File: src/rtl/delay_pipe.sv
// +--------------------------------------------------------------------------+
// | delay_pipe: N-bit bus delay of 0..MAXD enabled cycles, runtime-set,      |
// | masked to Rval until filled. Optional flush port: DELAY_PIPE_FLUSH_EN.   |
// | Revision: 1.0                                                            |
// +--------------------------------------------------------------------------+
`default_nettype none

module delay_pipe #(
  parameter int   N    = 1,
  parameter int   MAXD = 16,
  parameter int   T    = 1,
  parameter logic Rval = 1'b0,
  localparam int  DW   = $clog2(MAXD + 1)
) (
  input  logic          clk,
  input  logic          rst,
  input  logic          en,
`ifdef DELAY_PIPE_FLUSH_EN
  input  logic          flush,
`endif
  input  logic          dly_wr,
  input  logic [DW-1:0] dly,
  output logic [DW-1:0] dly_cur,
  input  logic [N-1:0]  i,
  output logic [N-1:0]  o,
  output logic          o_valid
);

  localparam int            PW       = (MAXD > 1) ? $clog2(MAXD) : 1;
  localparam int            TC       = (T > MAXD) ? MAXD : T;
  localparam logic [DW-1:0] c_tinit  = DW'(TC);
  localparam logic [DW-1:0] c_maxd   = DW'(MAXD);
  localparam logic [PW-1:0] c_wplast = PW'(MAXD - 1);

  logic [N-1:0]  r_mem [MAXD];
  logic [PW-1:0] r_wp;
  logic [DW-1:0] r_fill;
  logic [DW-1:0] r_dly;

  logic          w_clr;
  logic [DW-1:0] w_dly_sat;
  logic [DW-1:0] w_wpx;
  logic [DW-1:0] w_rdx;
  logic [PW-1:0] w_rd;

`ifdef DELAY_PIPE_FLUSH_EN
  assign w_clr = dly_wr | flush;
`else
  assign w_clr = dly_wr;
`endif

  assign w_dly_sat = (dly > c_maxd) ? c_maxd : dly;

  always_ff @(posedge clk) begin
    if (rst) begin
      r_wp   <= '0;
      r_fill <= '0;
      r_dly  <= c_tinit;
    end else begin
      if (en) begin
        r_wp <= (r_wp == c_wplast) ? '0 : r_wp + PW'(1);
      end
      // A clear wins over counting: a write in the same cycle is not counted.
      if (w_clr) begin
        r_fill <= '0;
        if (dly_wr) begin
          r_dly <= w_dly_sat;
        end
      end else if (en && (r_fill != r_dly)) begin
        r_fill <= r_fill + DW'(1);
      end
    end
  end

  always_ff @(posedge clk) begin
    if (en && !rst) begin
      r_mem[r_wp] <= i;
    end
  end

  // Read slot is the d-th most recent write: (wp - d) mod MAXD; d=MAXD gives wp.
  always_comb begin
    w_wpx = DW'(r_wp);
    if (w_wpx >= r_dly) begin
      w_rdx = w_wpx - r_dly;
    end else begin
      w_rdx = w_wpx + c_maxd - r_dly;
    end
    w_rd = PW'(w_rdx);
  end

  assign o_valid = (r_fill == r_dly);
  assign dly_cur = r_dly;
  assign o       = (r_dly == '0) ? i : (o_valid ? r_mem[w_rd] : {N{Rval}});

endmodule

`default_nettype wire

File: config.mk
export PLATFORM = asap7
export DESIGN_NAME = delay_pipe
export DESIGN_NICKNAME = d
export VERILOG_FILES = /design/src/rtl/delay_pipe.sv
export SDC_FILE = /design/constraint.sdc
export NUM_CORES = 1
export LEC_CHECK = 0
export ABC_AREA = 1
export BUFFER_PORTS_ARGS = -buffer_cell BUFx4_ASAP7_75t_R
export CORE_UTILIZATION = 40
export CORNER = BC
export DETAILED_ROUTE_END_ITERATION = 7
export HOLD_SLACK_MARGIN = 15.0
export PLACE_DENSITY_LB_ADDON = 0.2
export SLEW_MARGIN = 20
export SYNTH_ARGS = -nofsm -noshare
export SYNTH_HDL_FRONTEND = slang
export SYNTH_SLANG_ARGS = --single-unit
File: constraint.sdc
# times in ps, capacitances in fF
create_clock -name clk -period 260 [get_ports clk]
set_input_delay 65 -clock clk [delete_from_list [all_inputs] [get_ports clk]]
set_output_delay 65 -clock clk [all_outputs]
set_load 2 [all_outputs]
==> results of run 1 <==
-- per-stage QoR --
stage	hold slack (ps)	setup TNS [ps]	worst slack, ps	instances	util
3_3_place_gp	40.91	-36.28	-36.28	292	0.4744
4_1_cts	42.00	-58.82	-58.82	301	0.4851
3_5_place_dp	41.37	-39.32	-39.32	292	0.4744
5_1_grt	43.95	-62.81	-62.81	303	0.4890
2_1_floorplan	39.13	-8.805	-8.805	215	-
6_report	41.85	-52.43	-52.43	303	0.4890
-- layout by cell type, fill, tap and decap left out, types with 3 or more instances in the layout --
master,n
XNOR2x2,5
AO32x1,3
INVx2,3
BUFx3,13
BUFx4,16
BUFx2,7
XOR2x2,7
NAND2x1,12
NOR2x1,38
OA21x2,3
DFFHQNx1,30
OAI21x1,15
AND2x2,9
INVx1,23
AOI21x1,6
AND3x1,22
AO21x1,18
-- routing by layer --
metal / vias to the layer above / share of wire / global-route usage
M5: 0 / 0.014 / 0.01522
M2: 926 / 0.41 / 0.1201
M6: 0 / 0 / 0
M4: 6 / 0.077 / 0.02920
M7: - / 0 / 0
M3: 53 / 0.49 / 0.1172
M1: 745 / - / -
-- Yosys cell counts, types with 2 or more instances --
cell | number | share of area
AND3x1 | 22 | 0.074
XNOR2x2 | 5 | 0.031
BUFx6f | 2 | 0.011
NAND2x1 | 13 | 0.044
NOR2x1 | 38 | 0.13
AND2x2 | 9 | 0.030
OAI21x1 | 15 | 0.067
OA21x2 | 3 | 0.012
DFFHQNx1 | 30 | 0.34
XOR2x2 | 7 | 0.043
AO32x1 | 3 | 0.013
BUFx2 | 6 | 0.017
INVx1 | 26 | 0.044
AO21x1 | 18 | 0.061
AND2x4 | 2 | 0.011
AOI21x1 | 6 | 0.027
-- logic make-up after synthesis --
family | after synthesis
XOR/XNOR | 13
AO/OA/AOI/OAI | 48
AND/OR/NAND/NOR | 87
adder cells (fa/ha/maj) | 1
buffers and inverters | 36
flip-flops | 30
-- report_power, final --
part / switching, mW / leakage [nW] / internal [mW] / total (mW)
clock network: 0.0617 / 0.353 / 0.0377 / 0.0993
logic: 0.0715 / 14.5 / 0.0663 / 0.138
registers: 0.0104 / 4.38 / 0.193 / 0.203
-- worst max path at each step --
| stage | slack, ps | end | cells past startpoint |
|---|---|---|---|
| after floorplan | -9 | o | 12 |
| after global placement | -36 | o | 12 |
| after detailed placement | -39 | o | 12 |
| after CTS | -59 | o | 13 |
| after global routing | -63 | o | 13 |
| final | -52 | o | 13 |
-- layout make-up --
type,count,area (um^2),share of cell area
Clock inverter,1,0.07290,0.002382
Multi-Input combinational cell,149,15.27,0.4988
Clock buffer,7,0.5103,0.01667
Sequential cell,30,8.748,0.2859
Timing Repair Buffer,31,3.062,0.1000
Tap cell,58,1.691,0.05526
Inverter,27,1.254,0.04097
-- worst reg2reg max path: cells and delay by family (launching register included) --
kind	cells	stage delay, ps
AND/OR/NAND/NOR	4	47
flip-flops	1	44
buffers and inverters	2	34
AO/OA/AOI/OAI	2	33
XOR/XNOR	1	21
-- flip-flops by register name (all words and copies together) (netlist names) --
register and cells:
r_wp 4, r_fill 5, dly_cur 5, r_mem 16
-- what timing repair did --
item                                    CTS  global route
endpoints found under the hold margin     0             0
gates resized for setup                   0             2
hold buffers                              0             0
pin swaps                                 1             3
setup buffers                             1             2
endpoints found under the setup margin    1             1
==> impl_metrics.tcl, run 1 <==
set metrics [dict create \
    fp-row-count 29 \
    drc 0 \
    final_max_slew_viol_count 0 \
    clk_pin_slew_ps 21 \
    initial_core_util 0.4150 \
    synth_simple_gate_area_frac 0.3010 \
    crit_required_ps 195 \
    clockBufferDepth 2 \
    worst_path_max_delay_cell "DFFHQNx1" \
    routedWlPerCell_um 1.449 \
    async_reset_ff_frac 0 \
    first_global_vias 1681 \
    nets 255 \
    synth_xor_area_frac 0.08085 \
    hold_viol 0 \
    ir_drop_mv 2.553 \
    cts_sinks 30 \
    num-fill-cells 379 \
    tightest_slew_ps 45.43 \
    antenna_cells 0 \
    setup_violations 1 \
    fp.dieW_um 10.06 \
    hold_depth 1 \
    synth_seq_cells 30 \
    arrival_ps 247 \
    synthAdderAreaFrac 0.007861 \
    rrSetupSlack_ps 72 \
    portBuffers 16 \
    status "finished, violations left" \
    wl_um 439 \
    dr_wl_m3_um 217 \
    m2_length_um 180 \
    yosysSeqAreaShare 0.3369 \
    cts_buffers 5 \
    hold_end "r_fill[1]" \
    p_per_area_nw_per_um2 14400 \
    wl_m4_um 34 \
    ios 17 \
    cts_tree "built" \
    drive_above_1_share 0.2980 \
    place_congestion 0.5524 \
    grt_use_total 0.05788 \
    hold_start "r_fill[1]" \
    ys_warn_count 1 \
    maxSlewHeadroom 0.8580 \
    p_leak_nw 19.25 \
    overflow 0 \
    slowest_delay_ps 44 \
    cts_root_buf "BUFx2" \
    synth_fp_nets 226 \
    crit_chain "INVx2 > NAND2x2 > INVx2 > FAx1 > BUFx3 > BUFx6f > OAI21x1 > NOR2x2 > OAI21x1 > AOI21x1 > OAI21x1 > NAND2x1 > BUFx4" \
    r2r_start "dly_cur[2]" \
    end_kind "output pin" \
    path_max_fanout 4 \
    grt_pass1_wl_um 734 \
    synth-compound-area-share 0.1960 \
    yosys.cell_types.count 26 \
    cpMostUsedCell "OAI21x1" \
    fin_crit_ps 312.4 \
    crit_family "buffers and inverters" \
    vias 1730 \
    cp_num_buf_inv 5 \
    violations "negative setup slack" \
    insertion_delay_ps 36 \
    avgSynthCellArea_um2 0.1208 \
    fin_area_um2 30.60 \
    p_total_mw 0.4406 \
    dieArea_um2 101.1 \
    drtAntennaViolNets 0 \
    vias_per_cell 5.710 \
    area_growth_pct 17.85 \
    first_iter_violations 8 \
    skew_ps 2.479 \
    dp_hpwl_um 356.3 \
    placed_area_um2 29.68 \
    critPathLaunch "dly_cur[0]" \
    htree_levels 2 \
    synth_cells 215 \
    synth_comb_area_leader "simple AND/OR/NAND/NOR gates" \
    core-area_um2 62.58 \
    grt_setup_unrepaired "yes" \
    detail_route.first_pass.iterations 2 \
    ys.flop_type "DFFHQNx1" \
    reg2reg_to "r_fill[1]" \
    setup_slack_ps -52.43 \
    min_period_over_period 1.202 \
    hold_class "flip-flop to flip-flop" \
    grt_max_degree 18 \
    reg2regPathDepth 9 \
    crit_type "flip-flop to output pin" \
    die_h_um 10.06 \
    fmax_mhz 3201 \
    maxCapViolations 0 \
    startpoint_type "flip-flop" \
    syn_area_um2 25.97 \
]
Power figures use the tool's default switching activity.
==> run 2, diff against run 1 <==
--- a/config.mk
+++ b/config.mk
@@ -5,10 +5,11 @@
 export SDC_FILE = /design/constraint.sdc
 export NUM_CORES = 1
 export LEC_CHECK = 0
-export ABC_AREA = 1
 export BUFFER_PORTS_ARGS = -buffer_cell BUFx4_ASAP7_75t_R
+export CORE_MARGIN = 2.5
 export CORE_UTILIZATION = 40
 export CORNER = BC
+export CTS_CLUSTER_DIAMETER = 30
 export DETAILED_ROUTE_END_ITERATION = 7
 export HOLD_SLACK_MARGIN = 15.0
 export PLACE_DENSITY_LB_ADDON = 0.2
==> impl_metrics.tcl, run 2 <==
set metrics [dict create \
    ios 17 \
    setup_slack_ps -56.38 \
    synth_fp_nets 209 \
    htree_levels 2 \
    drive_above_1_share 0.4148 \
    grt_max_degree 18 \
    overflow 0 \
    yosysSeqAreaShare 0.3470 \
    detail_route.first_pass.iterations 3 \
    status "finished, violations left" \
    cts_buffers 5 \
    portBuffers 16 \
    dr_wl_m3_um 203 \
    avgSynthCellArea_um2 0.1273 \
    skew_ps 4.322 \
    hold_end "dly_cur[4]" \
    die_h_um 12.94 \
    yosys.cell_types.count 28 \
    nets 239 \
    hold_depth 2 \
    fin_crit_ps 316.4 \
    fmax_mhz 3161 \
    fp.dieW_um 12.94 \
    grt_use_total 0.03486 \
    wl_um 453 \
    p_per_area_nw_per_um2 15450 \
    core-area_um2 59.60 \
    p_leak_nw 20.09 \
    first_global_vias 1600 \
    violations "negative setup slack" \
    antenna_cells 0 \
    drc 0 \
    startpoint_type "flip-flop" \
    rrSetupSlack_ps 56 \
    hold_viol 0 \
    postCtsSetupBuffers 0 \
    reg2reg_to "r_fill[4]" \
    largest_register_ffs 16 \
    final_max_slew_viol_count 0 \
    hold_class "input pin to flip-flop" \
    min_period_over_period 1.217 \
    ys_top_cells_by_count "30 x DFFHQNx1, 20 x OR3x1, 19 x AND2x2, 19 x INVx1, 17 x NAND2x1" \
    first_iter_violations 55 \
    drtAntennaViolNets 0 \
    place_congestion 0.5330 \
    synth_most_common_cell "DFFHQNx1" \
    fp-row-count 28 \
    layout_commonest_cell "DFFHQNx1" \
    end_kind "output pin" \
    grt_setup_unrepaired "yes" \
    initial_core_util 0.4229 \
    layout_common_cells "28 x DFFHQNx1, 20 x OR3x1, 18 x INVx1, 18 x AND2x2, 17 x NAND2x1" \
    clockBufferDepth 2 \
    clk_pin_slew_ps 24 \
    holdWs_ps 41.26 \
    dieArea_um2 167.4 \
    wl_m4_um 24 \
    hold_buffers 0 \
    arrival_ps 251 \
    ys.flop_type "DFFHQNx1" \
    vias_per_cell 5.902 \
    syn_area_um2 25.21 \
    routedWlPerCell_um 1.589 \
    ir_drop_mv 3.012 \
    cts_tree "built" \
    area_growth_pct 19.61 \
    grt_pass1_wl_um 747 \
    yosysTopAreaCell "DFFHQNx1" \
    async_reset_ff_frac 0 \
    maxSlewHeadroom 0.8535 \
    synth_cells 198 \
    dp_hpwl_um 368.8 \
    setup_violations 1 \
    crit_required_ps 195 \
    insertion_delay_ps 38 \
    tightest_slew_ps 46.88 \
    crit_type "flip-flop to output pin" \
    cts_sinks 30 \
    path_max_fanout 6 \
    synth_top_area_share 0.3470 \
    r2r_start "dly_cur[2]" \
    ys_warn_count 1 \
    hold_start "rst" \
    maxCapViolations 0 \
    synth_seq_cells 30 \
    ys_top_cells_by_area "DFFHQNx1 35%, XNOR2x2 7.6%, OR3x1 6.9%, AND2x2 6.6%, NAND2x1 5.9%" \
    m2_length_um 200 \
    cts_root_buf "BUFx2" \
    reg2regPathDepth 6 \
    largest-register "r_mem" \
    pre_cts_ws_ps -14.61 \
    vias 1682 \
]
## run 2: changes by cell type in the layout (fill, tap and decap cells not counted), sizes merged, moves of 5 or more
cell	previous run	this run
AO21	18	8
NOR2	39	12
AND3	22	8
INV	28	20
AOI211	0	5
AND2	11	19
OR3	0	20
OAI21	15	5
AOI21	6	0
XNOR2	5	12
## run 2: final cells by class
cell class,instances,area (um^2)
well taps,56,1.633
inverters,20,0.9040
multi-input cells,138,14.74
repair buffers,33,3.193
fillers,325,29.45
flip-flops and latches,30,8.777
clock buffers,8,0.9040
## run 2: where the power goes
part           leakage [nW]  internal [mW]  total [mW]  switching [mW]
Sequential             4.54          0.191       0.201         0.00996
Clock                 0.718         0.0823       0.145          0.0624
Combinational          14.8         0.0693       0.120          0.0503
## run 2: stage by stage
stage / instance area [um^2] / instances / power (mW) / setup TNS (ps) / utilization
after global routing: 30.15 / 285 / 0.4790 / -66.78 / 0.5059
after global placement: 29.22 / 277 / 0.3278 / -13.06 / 0.4902
after floorplan: 25.31 / 198 / 0.3018 / -16.08 / -
after detailed placement: 29.22 / 277 / 0.3279 / -14.61 / 0.4902
after CTS: 30.14 / 285 / 0.4676 / -57.56 / 0.5056
final: 30.15 / 285 / 0.4658 / -56.38 / 0.5059
## run 2: cell families (layout without fill, tap and decap cells)
logic type,after synthesis,after routing,share of synthesized area
compound gates,35,35,0.1654
xor+xnor,17,17,0.1087
fa+ha+maj,1,1,0.008097
buf+inv,30,61,0.07056
flops,30,30,0.3470
simple gates,85,85,0.3002
## run 2: metal layers
metal	track usage	vias up
M7	0	-
M6	0	0
M5	0.01529	2
M4	0.01382	25
M3	0.06122	65
M2	0.08056	873
M1	-	717
## run 2: worst max-delay path, cell delays in order, from the launching register on
cell	delay [ps]
DFFHQNx2	47
INVx2	9
AND2x4	15
FAx1	28
BUFx3	20
OA211x2	26
OR3x1	21
AND4x1	12
OR3x1	20
BUFx4f	14
## run 2: timing repair
item / 4_1_cts / 5_1_grt
pin swaps: 2 / 0
gates resized for setup: 1 / 1
endpoints found under the setup margin: 1 / 2
## run 2: how the worst max path moves through the flow
| stage | from | slack (ps) | endpoint |
|---|---|---|---|
| 2_1_floorplan | dly_cur[0] | -16 | o |
| 3_3_place_gp | dly_cur[0] | -13 | o |
| 3_5_place_dp | dly_cur[0] | -15 | o |
| 4_1_cts | dly_cur[0] | -58 | o |
| 5_1_grt | dly_cur[0] | -67 | o |
| 6_report | dly_cur[0] | -56 | o |
==> run 3, diff against run 2 <==
--- a/config.mk
+++ b/config.mk
@@ -13,6 +13,7 @@
 export DETAILED_ROUTE_END_ITERATION = 7
 export HOLD_SLACK_MARGIN = 15.0
 export PLACE_DENSITY_LB_ADDON = 0.2
+export SETUP_SLACK_MARGIN = 20.0
 export SLEW_MARGIN = 20
 export SYNTH_ARGS = -nofsm -noshare
 export SYNTH_HDL_FRONTEND = slang
==> impl_metrics.tcl, run 3 (synthesis results as in run 2) <==
set metrics [dict create \
    initial_core_util 0.4229 \
    internal_power_mw 0.3430 \
    startpoint_type "flip-flop" \
    vias 1661 \
    num-fill-cells 325 \
    busiest_layer "M2" \
    crit_type "flip-flop to output pin" \
    routedWlPerCell_um 1.586 \
    m2_length_um 200 \
    comb_power_share 0.257 \
    dr_wl_m3_um 202 \
    fmax_mhz 3161 \
    violations "negative setup slack" \
    layout_commonest_cell "DFFHQNx1" \
    path_max_fanout 6 \
    setup_slack_ps -56.40 \
    wl_m4_um 25 \
    clk_pin_slew_ps 24 \
    end_kind "output pin" \
    grt_pass1_wl_um 747 \
    drc 0 \
    m4_usage 0.01406 \
    largest-register "r_mem" \
    placed_area_um2 29.22 \
    portBuffers 16 \
    grt_max_degree 18 \
    maxCapViolations 0 \
    overflow 0 \
    detail_route.first_pass.iterations 3 \
    stdcell_count 285 \
    ir_drop_mv 3.013 \
    drtAntennaViolNets 0 \
    hold_buffers 0 \
    core-area_um2 59.60 \
    hold_viol 0 \
    crit_family "simple AND/OR/NAND/NOR gates" \
    first_global_vias 1610 \
    grt_setup_unrepaired "yes" \
    fin_setup_tns_ps -56.40 \
    fin_area_um2 30.17 \
    fin_crit_ps 316.4 \
    min_period_over_period 1.217 \
    antenna_cells 0 \
    p_sw_mw 0.1231 \
    first_iter_violations 69 \
    p_seq_frac 0.432 \
    die_h_um 12.94 \
    drive_above_1_share 0.4148 \
    dp_hpwl_um 368.8 \
    pre_cts_ws_ps -14.61 \
    status "finished, violations left" \
    final_max_slew_viol_count 0 \
    place_congestion 0.5330 \
    fp-row-count 28 \
    crit_required_ps 195 \
    wl_um 452 \
    p_total_mw 0.4662 \
    cpMostUsedCell "OR3x1" \
    maxSlewHeadroom 0.8528 \
    arrival_ps 251 \
    dieArea_um2 167.4 \
    cts_sinks 30 \
    grt_util_m2 0.08014 \
    setup_violations 1 \
    largest_register_ffs 16 \
    area_growth_pct 19.66 \
    place_inst 277 \
    grt_util_m3 0.06122 \
    pwr-share-clk 0.312 \
    htree_levels 2 \
    layout_common_cells "28 x DFFHQNx1, 20 x OR3x1, 18 x INVx1, 18 x AND2x2, 17 x NAND2x1" \
    skew_ps 4.187 \
    fp.dieW_um 12.94 \
    p_per_area_nw_per_um2 15450 \
    worst_path_max_delay_cell "DFFHQNx2" \
    cp_num_buf_inv 3 \
    p_leak_nw 20.12 \
    crit_chain "INVx2 > AND2x4 > FAx1 > BUFx3 > OA211x2 > OR3x1 > AND4x1 > OR3x1 > BUFx4f" \
    slowest_delay_ps 47 \
    cts_buffers 5 \
    insertion_delay_ps 38 \
    cts_root_buf "BUFx2" \
    nets 239 \
    p_sw_frac 0.2641 \
    grt_use_total 0.03481 \
    tightest_slew_ps 47.09 \
    vias_per_cell 5.828 \
    hold_class "input pin to flip-flop" \
    ios 17 \
    cts_tree "built" \
    clockBufferDepth 2 \
]
-- run 3: timing repair --
| item | 4_1_cts | 5_1_grt |
|---|---|---|
| setup buffers | 0 | 0 |
| pin swaps | 3 | 1 |
| setup endpoints to repair | 2 | 2 |
| resized for setup | 3 | 0 |
-- run 3: worst reg2reg max path, stage by stage (launching register included) --
cell	delay, ps
DFFHQNx1	42
BUFx3	17
XNOR2x2	25
AND4x1	15
AO21x1	23
OR4x1	33
XOR2x2	26
AND2x2	14
-- run 3: routing by layer --
layer	vias up	share of wire
M3	56	0.45
M1	716	-
M5	2	0.053
M7	-	0
M4	25	0.055
M6	0	0
M2	862	0.44
-- run 3: final timing paths --
check | startpoint | to | slack (ps) | cells past startpoint
worst min-delay path | rst | dly_cur[4] | 41 | 2
worst min register to register | r_mem[14] | r_mem[14] | 46 | 2
worst max-delay path | dly_cur[0] | o | -56 | 9
worst max register to register | dly_cur[1] | r_fill[4] | 57 | 7
-- run 3: per-stage QoR --
step,utilization,hold WS [ps]
floorplan,-,43.57
global placement,0.4902,45.63
detailed placement,0.4902,45.10
CTS,0.5061,40.35
global route,0.5061,39.72
finish,0.5061,41.05
-- run 3: layout make-up --
cell class,instances,area (um^2),area share
tap,56,1.633,0.05413
inverter,20,0.9040,0.02997
sequential,30,8.777,0.2910
clock buffer,8,0.9040,0.02997
multi-input combinational,138,14.74,0.4886
timing repair buffer,33,3.208,0.1063
-- run 3: power groups by stage --
stage / clock network (mW) / logic, mW / registers [mW]
2_1_floorplan: 0 / 0.0939 / 0.208
3_3_place_gp: 0 / 0.120 / 0.208
5_1_grt: 0.152 / 0.125 / 0.202
6_report: 0.145 / 0.120 / 0.201
3_5_place_dp: 0 / 0.120 / 0.208
4_1_cts: 0.146 / 0.120 / 0.201
